--- src/rtl/muldiv_hilo_ctrl.sv ---
`default_nettype none
// ============================================================================
// Module   : muldiv_hilo_ctrl
// Brief    : HI/LO register controller for a MIPS pipeline. Issues multiplies
//            to a sequential multiplier over a start/done handshake, captures
//            the product into HI/LO, serves MFHI/MFLO/MTHI/MTLO and stalls
//            the pipeline while a multiply is in flight. A multiplier that
//            never answers is flagged by a sticky timeout error.
// Revision : 1.0 - initial release
// ============================================================================
module muldiv_hilo_ctrl #(
  parameter int WIDTH      = 32,
  parameter int MAX_CYCLES = 64
) (
  input  logic               clk,
  input  logic               rst,
  input  logic               op_valid,
  input  logic [2:0]         op_code,
  input  logic [WIDTH-1:0]   rs_val,
  input  logic [WIDTH-1:0]   rt_val,
  output logic               stall,
  output logic [WIDTH-1:0]   rd_val,
  output logic               rd_valid,
  output logic               mul_start,
  output logic [WIDTH-1:0]   mul_a,
  output logic [WIDTH-1:0]   mul_b,
  output logic               mul_signed,
  input  logic               mul_done,
  input  logic [2*WIDTH-1:0] mul_product,
  output logic [WIDTH-1:0]   hi,
  output logic [WIDTH-1:0]   lo,
  output logic               busy,
  output logic               timeout_err
);

  localparam logic [2:0] c_OP_MULT  = 3'b001;
  localparam logic [2:0] c_OP_MULTU = 3'b010;
  localparam logic [2:0] c_OP_MTHI  = 3'b011;
  localparam logic [2:0] c_OP_MTLO  = 3'b100;
  localparam logic [2:0] c_OP_MFHI  = 3'b101;
  localparam logic [2:0] c_OP_MFLO  = 3'b110;

  localparam int c_CNT_W = $clog2(MAX_CYCLES + 1);
  // Value held by the counter during the last permitted WAIT cycle.
  localparam logic [c_CNT_W-1:0] c_CNT_LAST = c_CNT_W'(MAX_CYCLES - 1);

  typedef enum logic [0:0] {
    S_IDLE = 1'b0,
    S_WAIT = 1'b1
  } state_t;

  state_t             r_state;
  state_t             w_state_nxt;
  logic [c_CNT_W-1:0] r_cnt;
  logic               r_mul_start;
  logic [WIDTH-1:0]   r_mul_a;
  logic [WIDTH-1:0]   r_mul_b;
  logic               r_mul_signed;
  logic [WIDTH-1:0]   r_hi;
  logic [WIDTH-1:0]   r_lo;
  logic [WIDTH-1:0]   r_rd_val;
  logic               r_rd_valid;
  logic               r_timeout_err;

  logic w_busy;
  logic w_hilo_op;
  logic w_serve;
  logic w_issue;
  logic w_done_ok;
  logic w_timeout;

  // Decode the current op and the handshake events of this cycle.
  always_comb begin
    w_busy    = (r_state == S_WAIT);
    w_hilo_op = (op_code == c_OP_MULT) || (op_code == c_OP_MULTU) ||
                (op_code == c_OP_MTHI) || (op_code == c_OP_MTLO) ||
                (op_code == c_OP_MFHI) || (op_code == c_OP_MFLO);
    // Only IDLE serves ops; in WAIT every HI/LO op is held by the stall.
    w_serve   = (r_state == S_IDLE) && op_valid;
    w_issue   = w_serve && ((op_code == c_OP_MULT) || (op_code == c_OP_MULTU));
    // A done pulse seen in IDLE (late or spurious) is deliberately ignored.
    w_done_ok = w_busy && mul_done;
    w_timeout = w_busy && !mul_done && (r_cnt == c_CNT_LAST);
  end

  // State register.
  always_ff @(posedge clk or posedge rst) begin
    if (rst) begin
      r_state <= S_IDLE;
    end else begin
      r_state <= w_state_nxt;
    end
  end

  // Next-state logic: leave WAIT on the product or on timeout.
  always_comb begin
    w_state_nxt = r_state;
    case (r_state)
      S_IDLE:  if (w_issue) w_state_nxt = S_WAIT;
      S_WAIT:  if (w_done_ok || w_timeout) w_state_nxt = S_IDLE;
      default: w_state_nxt = S_IDLE;
    endcase
  end

  // WAIT cycle counter and sticky timeout flag.
  always_ff @(posedge clk or posedge rst) begin
    if (rst) begin
      r_cnt         <= '0;
      r_timeout_err <= 1'b0;
    end else begin
      if (w_issue) begin
        r_cnt <= '0;
      end else if (w_busy) begin
        r_cnt <= r_cnt + 1'b1;
      end
      if (w_timeout) begin
        r_timeout_err <= 1'b1;
      end
    end
  end

  // Multiplier request: latch operands and pulse start once per issue.
  always_ff @(posedge clk or posedge rst) begin
    if (rst) begin
      r_mul_start  <= 1'b0;
      r_mul_a      <= '0;
      r_mul_b      <= '0;
      r_mul_signed <= 1'b0;
    end else begin
      r_mul_start <= w_issue;
      if (w_issue) begin
        r_mul_a      <= rs_val;
        r_mul_b      <= rt_val;
        r_mul_signed <= (op_code == c_OP_MULT);
      end
    end
  end

  // HI/LO update from the multiplier product or from MTHI/MTLO.
  always_ff @(posedge clk or posedge rst) begin
    if (rst) begin
      r_hi <= '0;
      r_lo <= '0;
    end else if (w_done_ok) begin
      r_hi <= mul_product[2*WIDTH-1:WIDTH];
      r_lo <= mul_product[WIDTH-1:0];
    end else if (w_serve && (op_code == c_OP_MTHI)) begin
      r_hi <= rs_val;
    end else if (w_serve && (op_code == c_OP_MTLO)) begin
      r_lo <= rs_val;
    end
  end

  // MFHI/MFLO read port with a one-cycle valid pulse per served read.
  always_ff @(posedge clk or posedge rst) begin
    if (rst) begin
      r_rd_val   <= '0;
      r_rd_valid <= 1'b0;
    end else begin
      r_rd_valid <= 1'b0;
      if (w_serve && (op_code == c_OP_MFHI)) begin
        r_rd_val   <= r_hi;
        r_rd_valid <= 1'b1;
      end else if (w_serve && (op_code == c_OP_MFLO)) begin
        r_rd_val   <= r_lo;
        r_rd_valid <= 1'b1;
      end
    end
  end

  assign stall       = op_valid && w_busy && w_hilo_op;
  assign busy        = w_busy;
  assign rd_val      = r_rd_val;
  assign rd_valid    = r_rd_valid;
  assign mul_start   = r_mul_start;
  assign mul_a       = r_mul_a;
  assign mul_b       = r_mul_b;
  assign mul_signed  = r_mul_signed;
  assign hi          = r_hi;
  assign lo          = r_lo;
  assign timeout_err = r_timeout_err;

endmodule
`default_nettype wire

--- config.mk ---
export PLATFORM = asap7
export DESIGN_NAME = muldiv_hilo_ctrl
export DESIGN_NICKNAME = d
export VERILOG_FILES = /design/src/rtl/muldiv_hilo_ctrl.sv
export SDC_FILE = /design/constraint.sdc
export NUM_CORES = 1
export LEC_CHECK = 0
export ABC_AREA = 1
export BUFFER_PORTS_ARGS = -buffer_cell BUFx2_ASAP7_75t_R
export CAP_MARGIN = 15
export CORE_ASPECT_RATIO = 1.1
export CORE_MARGIN = 1.2
export CORE_UTILIZATION = 54
export CORNER = WC
export DETAILED_ROUTE_END_ITERATION = 12
export GPL_TIMING_DRIVEN = 0
export PLACE_DENSITY = 0.82
export SYNTH_ARGS = -nofsm -noshare
export SYNTH_HDL_FRONTEND = slang
export SYNTH_SLANG_ARGS = --single-unit
--- constraint.sdc ---
# times in ps, capacitances in fF
create_clock -name clk -period 1195 [get_ports clk]
set_clock_uncertainty 15 [all_clocks]
set_input_delay 59.75 -clock clk [delete_from_list [all_inputs] [get_ports clk]]
set_output_delay 59.75 -clock clk [all_outputs]
set_load 2 [all_outputs]
==> results of run 1 <==
[power by group]
group	leakage, nW	switching, mW	total (mW)	internal [mW]
sequential	416	0.0205	0.195	0.174
combinational	1490	0.127	0.236	0.107
clock	101	0.0604	0.114	0.0537
[cell families after synthesis]
group | count (synthesis) | synth area share
DFF | 172 | 0.473
other | 1 | 0.000317
AOI/OAI and AO/OA | 266 | 0.211
buffers and inverters | 298 | 0.134
and+or+nand+nor | 257 | 0.181
xor gates and xnor gates | 1 | 0.00127
[metal layers]
layer,up-vias,global-route usage,share of wire
M3,1094,0.309,0.51
M4,225,0.0451,0.13
M1,4399,-,-
M6,0,0,0
M7,-,0,0
M5,2,0.0540,0.060
M2,6565,0.300,0.30
[tightest hold or removal path: cells and delay by family]
kind / cells / cell delay, ps
buffers and inverters: 3 / 63
AOI/OAI and AO/OA: 2 / 44
[through the flow]
stage | instances | power (mW) | area (µm²)
2_1_floorplan | 1166 | 0.346 | 145
3_3_place_gp | 1588 | 0.411 | 171
3_5_place_dp | 1593 | 0.413 | 172
4_1_cts | 1901 | 0.541 | 199
5_1_grt | 1912 | 0.562 | 200
6_report | 1912 | 0.545 | 200
[cell usage after synthesis]
| cell | instances |
|---|---|
| AND2x4 | 1 |
| DFFASRHQNx1 | 172 |
| NAND3x2 | 1 |
| INVx1 | 236 |
| AND4x1 | 2 |
| AOI21x1 | 4 |
| INVx4 | 1 |
| BUFx4f | 10 |
| XNOR2x1 | 1 |
| INVx8 | 1 |
| OA21x2 | 128 |
| AO22x1 | 1 |
| BUFx3 | 11 |
| BUFx6f | 10 |
| OR2x2 | 1 |
| NOR3x1 | 2 |
| NAND2x1 | 169 |
| NAND2x2 | 31 |
| INVx2 | 4 |
| AND3x1 | 36 |
| OR3x1 | 2 |
| AO21x1 | 1 |
| NOR2x1 | 8 |
| BUFx2 | 13 |
| AND3x4 | 1 |
| OAI21x1 | 132 |
| TIEHIx1 | 1 |
| NOR2x2 | 1 |
| BUFx12f | 12 |
| AND2x2 | 2 |
[flip-flops by register name, summed over array words and instances (netlist names)]
| register | flops |
|---|---|
| mul_b | 32 |
| r_cnt | 7 |
| mul_signed | 1 |
| hi | 32 |
| mul_start | 1 |
| busy | 1 |
| mul_a | 32 |
| rd_valid | 1 |
| lo | 32 |
| rd_val | 32 |
| timeout_err | 1 |
[repair_timing]
action,CTS,global route
setup buffers,0,0
endpoints found under the hold margin,176,11
hold buffers,276,11
[layout make-up]
type                    count  area (µm²)
well taps                 122        3.56
multi-input cells         524        54.2
repair buffers            592        44.4
clock inverters            15        3.13
inverters                 242        10.8
flip-flops and latches    172        65.2
clock buffers              17        3.37
fillers                  1029        50.0
plain buffers              56        7.68
tie cells                 172        7.52
[path summary, 6_finish.rpt]
kind	to	slack, ps	from	cells past startpoint
setup reg to reg	mul_b[31]	764	busy	7
min in group asynchronous	hi[22]	8	rst	5
setup / recovery	stall	749	busy	4
hold / removal	lo[8]	4	mul_product[8]	5
max in group asynchronous	lo[8]	960	rst	8
hold reg to reg	r_cnt[3]	73	r_cnt[3]	1
==> reports/metrics.cfg, run 1 <==
[timing]
max_freq_mhz=2240
slew_headroom=0.709
final-max-slew-violation-count=0
timing.setup.tns_ps=0
finalSetupViolations=0
hold_violations=0
worst_slew_pin_slew_ps=93.2
final.setup.worst_slack_ps=749
layout_min_cycle_time_ps=446
rsz0062_at_grt=no
fin_crit_sh=0.373
whs_ps=4.32

[detailed_routing]
drc=0
routed-wl-m4_um=519
drt-total-wl_um=4090
drt-pass1-iter-count=4
routedWlPerCell_um=2.14
ant_nets=0
m2_length_um=1220
first_iter_violations=174
via_count=12285
vias_per_cell=6.43
wl_m3_um=2100

[finish]
area_growth_pct=44.9
layout_common_cells=BUFx2, INVx1, DFFASRHQNx1, TIEHIx1, NAND2x1
fin_util=0.800
antenna_cells=0
drive_gt1_frac=0.477
nets=1912
final_common_cell=BUFx2

[yosys]
netlist_instances=995
ys_ff_latch=172
syn-cell-area_um2=138
yosysSeqAreaShare=0.473
synth_warnings=1
post_synth_num_cell_types=30
synth_top_area_frac=0.473
synth_area_leaders=DFFASRHQNx1, OAI21x1, NAND2x1
yosys.area.top_type=DFFASRHQNx1
avgSynthCellArea_um2=0.139

[floorplanning]
fp.dieArea_um2=338
die_width_um=17.6
rows=61
start_util=0.552
dieHeight_um=19.2
ios=301
coreArea_um2=250

[clock_tree]
cts_num_sinks=172
path_clk_slew_ps=28
cts_max_level=4
clock_latency_ps=128
cts_resized=0
cts_root_buf=BUFx4
clock_path_buffers=2
cts_buffers=17
cts_tree=done

[grt]
grt_usage=0.145
grt_max_degree=39
first_global_vias=11610
grt-ovfl-total=0
grt_pass1_wl_um=6150

[placement]
pre_cts_ws_ps=781
hpwl_um=2680
portBuffers=300
routabilityCongestion=0.584

[critical_path]
crit_buf_inv=3
cp_cell_sequence=BUFx12f -> INVx8 -> AND4x1 -> BUFx2
cp_top_family=flip-flops
critPathLaunchType=register
critPathMaxStageDelay_ps=106
cp_max_fo=8
cp.required_ps=1120
slowest_stage=DFFASRHQNx1
crit_path_end_kind=primary output
crit_type=register to primary output
critical_path_arrival_ps=371

[flow_run]
maxCapViolCount=0

[hold_path]
hp-class=input pin to register

[status]
status=finished, final reports clean

[pwr]
power.density_nw_per_um2=2730
p_leak_nw=2010
ir_drop_mv=1.37

Power figures use the tool's default switching activity.
==> run 2: changes to the inputs <==
- CORE_UTILIZATION: 54 -> 49
- PLACE_DENSITY: 0.82 -> 0.79
- clock period: 1195 -> 365 ps (I/O delays scaled with it)
==> run 2 against run 1 <==
  * The run now ends with negative setup slack unresolved
  * Global-route usage fell by 0.66 points
  * Die area is 8.8% higher
  * Cell count rose by 15%
  * Combinational power increased to 3.7 times the previous value
==> reports/metrics.cfg, run 2 (same netlist as run 1, synthesis figures left out) <==
[timing]
final-max-slew-violation-count=0
hold_violations=0
worst_slew_pin_slew_ps=206
rsz0062_at_grt=yes
max_freq_mhz=2430
fin_crit_sh=1.13
slew_headroom=0.357
finalSetupViolations=170
layout_min_cycle_time_ps=412
final.setup.worst_slack_ps=-47.1

[hold_path]
hp-start=mul_product[61]
hp-class=input pin to register

[critical_path]
cp_cell_sequence=BUFx12 -> NAND3x2 -> BUFx3 -> NOR2x2 -> INVx5 -> BUFx6f -> BUFx12f -> NAND2x2 -> OAI21x1
critical_path_arrival_ps=493
crit_type=register to register
r2r_slack_ps=-47
critPathLaunchType=register
slowest_stage=DFFASRHQNx1
cp-startpoint=busy
crit_path_end_kind=register
timing.rr.start=busy
cp_max_fo=6
cp.required_ps=445
critPathMaxStageDelay_ps=96

[pwr]
ir_drop_mv=4.28
power.density_nw_per_um2=8210
p_leak_nw=2650
power_mw=1.92

[floorplanning]
ios=301
rows=64
coreArea_um2=275
start_util=0.501
fp.dieArea_um2=368
die_width_um=18.4
dieHeight_um=20.0

[grt]
grt-ovfl-total=0
first_global_vias=12028
grt_usage=0.138
grt_max_degree=73
grt_pass1_wl_um=6460

[clock_tree]
cts_buffers=17
clock_latency_ps=133
cts_root_buf=BUFx4
cts_max_level=4
path_clk_slew_ps=29
cts_tree=done
cts_num_sinks=172
clock_path_buffers=2

[detailed_routing]
via_count=14110
ant_nets=0
drc=0
routedWlPerCell_um=2.33
drt-pass1-iter-count=4
vias_per_cell=6.43
drt-total-wl_um=5110
first_iter_violations=281

[placement]
routabilityCongestion=0.570
hpwl_um=2640
portBuffers=300
pre_cts_ws_ps=-51.9

[finish]
final_common_cell=BUFx2
drive_gt1_frac=0.584
layout_common_cells=BUFx2, INVx1, DFFASRHQNx1, TIEHIx1, OAI21x1
area_growth_pct=69.2
antenna_cells=0
nets=2189

[flow_run]
maxCapViolCount=0

[status]
status=complete, but fails checks
violations=negative setup slack

[run 2: changes by cell type in the layout (fill, tap and decap cells not counted), sizes merged]
cell and delta:
CKINVDC -3, BUF +280
[run 2: metrics by stage]
step           hold slack [ps]  area [µm²]  instances  TNS, ps  utilization
2_1_floorplan             18.1         146       1166     -328            -
3_3_place_gp              43.5         171       1594   -10364        0.622
3_5_place_dp              31.7         172       1596    -3945        0.625
4_1_cts                  -45.3         213       2000    -2559        0.775
5_1_grt                  -2.64         233       2195    -7159        0.848
6_report                  2.29         233       2195    -5612        0.848
[run 2: final cells by class]
cell class              instances  area [µm²]
repair buffers                872        70.3
flip-flops and latches        172        65.2
multi-input cells             524        58.7
fillers                       996        41.9
inverters                     242        11.1
plain buffers                  53        10.8
tie cells                     172        7.52
clock buffers                  20        3.92
well taps                     128        3.73
clock inverters                12        2.07
[run 2: timing repair]
action	in CTS	in global routing
gates cloned	21	10
pin swaps	31	24
setup buffers	18	12
resized for setup	148	119
setup endpoints to repair	166	172
hold buffers	334	178
hold endpoints to repair	306	132
[run 2: worst max-delay path, delay by kind of cell (launching register included)]
family	cells	cell delay (ps)
buf+inv	5	170
flops	1	96
simple gates	3	73
compound gates	1	14
[run 2: metal layers]
metal | up-vias | GRT usage | wire (µm)
M1 | 4953 | - | -
M2 | 7433 | 0.271 | 1410
M3 | 1433 | 0.303 | 2790
M4 | 287 | 0.0418 | 598
M5 | 2 | 0.0555 | 311
M6 | 2 | 0 | 0
M7 | - | 0 | 2
[run 2: final timing paths]
path,end,cells after the start
worst max register to register,rd_val[2],9
worst min register to register,r_cnt[3],1
max in group asynchronous,rd_val[30],7
worst min-delay path,hi[29],7
worst max-delay path,rd_val[2],9
min in group asynchronous,r_cnt[3],7
[run 2: power by group]
part / switching (mW) / internal [mW]
Clock: 0.190 / 0.191
Combinational: 0.461 / 0.420
Sequential: 0.0806 / 0.571
Total: 0.732 / 1.18
==> run 3: changes to the inputs <==
- CELL_PAD_IN_SITES_DETAIL_PLACEMENT: default -> 1
- CELL_PAD_IN_SITES_GLOBAL_PLACEMENT: default -> 1
- CORE_UTILIZATION: 49 -> 38
- PLACE_DENSITY: 0.79 -> default
- PLACE_DENSITY_LB_ADDON: default -> 0.1
==> run 3 against run 2 <==
  * The run still ends with negative setup slack unresolved
  * Global-route usage down 1.8 points
  * Fmax down 1.1%
  * Hold slack better by 1.9 ps
  * Count of clock-buffer cells in the layout rose by 2
  * Total power down 1.2%
  * Clock power fell by 6.8%
  * Via count down 3.6%
  * Combinational power up 0.5%
==> reports/metrics.cfg, run 3 (same netlist as run 1, synthesis figures left out) <==
[floorplanning]
start_util=0.387
dieHeight_um=22.4
fp.dieArea_um2=460
rows=73
die_width_um=20.6
ios=301
coreArea_um2=357

[placement]
portBuffers=300
pre_cts_ws_ps=-56.7
routabilityCongestion=0.551
place_area_um2=173
hpwl_um=2920

[grt]
grt-ovfl-total=0
grt_max_degree=68
grt_pass1_wl_um=6930
first_global_vias=12256
grt_usage=0.121

[critical_path]
reg2reg_to=hi[9]
critPathLaunchType=register
crit_buf_inv=4
cp_max_fo=6
cp_cell_sequence=BUFx12 -> AND3x4 -> AOI21x1 -> BUFx6f -> BUFx12f -> BUFx12f -> NAND2x2 -> OAI21x1
cp_top_family=buffers and inverters
r2r_cells=8
crit_top_cell=BUFx12f
critPathMaxStageDelay_ps=101
crit_path_end_kind=register
r2r_slack_ps=-52
timing.rr.start=busy
slowest_stage=DFFASRHQNx1
cp.required_ps=445
crit_type=register to register
critical_path_arrival_ps=497

[timing]
layout_min_cycle_time_ps=417
worst_slew_pin_slew_ps=119
hold_violations=0
slew_headroom=0.629
final.setup.worst_slack_ps=-51.8
final-max-slew-violation-count=0
rsz0062_at_grt=yes
max_freq_mhz=2400
finalSetupViolations=172
fin_crit_sh=1.14
whs_ps=4.16

[finish]
drive_gt1_frac=0.581
nets=2182
n_fill_cell=2926
layout_common_cells=BUFx2, INVx1, DFFASRHQNx1, TIEHIx1, OAI21x1
antenna_cells=0
area_growth_pct=67.9
final_common_cell=BUFx2
fin_area_um2=232

[detailed_routing]
drc=0
via_count=13598
drt-total-wl_um=5490
drt-pass1-iter-count=4
ant_nets=0
vias_per_cell=6.17
first_iter_violations=206
routedWlPerCell_um=2.49

[flow_run]
maxCapViolCount=0

[hold_path]
hold_path_depth=7
hp-class=input pin to register
hold-path-endpoint=hi[17]
hp-start=mul_product[49]

[clock_tree]
clock_path_buffers=2
cts_max_level=4
path_clk_slew_ps=28
cts_tree=done
cts_buffers=17
clock_latency_ps=129
cts_num_sinks=172
cts_root_buf=BUFx4

[pwr]
power_mw=1.89
p_leak_nw=2620
ir_drop_mv=2.92
power.density_nw_per_um2=8170

[status]
violations=negative setup slack
status=complete, but fails checks

## run 3: cell type report
cell class,count,area [µm²],share of cell area
tie cells,172,7.52,0.0325
repair buffers,866,70.2,0.303
plain buffers,52,10.2,0.0442
clock buffers,22,3.94,0.0170
well taps,146,4.26,0.0184
flip-flops and latches,172,65.2,0.281
inverters,242,11.0,0.0476
clock inverters,9,0.787,0.00340
multi-input cells,524,58.5,0.253
## run 3: through the flow
stage	util	cells	TNS [ps]
floorplan	-	1166	-328
global placement	0.482	1612	-13449
detailed placement	0.484	1614	-4529
CTS	0.600	2020	-3456
global route	0.650	2205	-8356
finish	0.650	2205	-7284
## run 3: repair_timing
action | CTS | global route
hold endpoints to repair | 307 | 128
setup endpoints to repair | 166 | 172
setup buffers | 23 | 10
cloned | 19 | 6
pin swaps | 2 | 10
hold buffers | 337 | 171
## run 3: worst max-delay path by stage
stage          start   endpoint  depth (start not counted)
3_5_place_dp    busy  rd_val[0]                          7
3_3_place_gp     rst  mul_a[10]                          2
2_1_floorplan   busy     lo[10]                          8
4_1_cts         busy      stall                          4
6_report        busy      hi[9]                          8
5_1_grt         busy      stall                          4
## run 3: layer usage
layer	GRT usage	up-vias	share of wire	routed length (µm)
M1	-	4938	-	-
M2	0.237	7571	0.33	1800
M3	0.267	865	0.54	2980
M4	0.0428	222	0.089	488
M5	0.0382	2	0.041	227
M6	0	0	0	0
M7	0	-	0	0
## run 3: where the power goes
part           switching (mW)  internal [mW]  total, mW
clock network           0.174          0.181      0.356
registers              0.0782          0.571      0.650
logic                   0.464          0.421      0.887
## run 3: worst reg2reg max path, delay by kind of cell (launching register included)
kind / cells / stage delay (ps)
flops: 1 / 101
compound gates: 2 / 38
simple gates: 2 / 68
buf+inv: 4 / 161
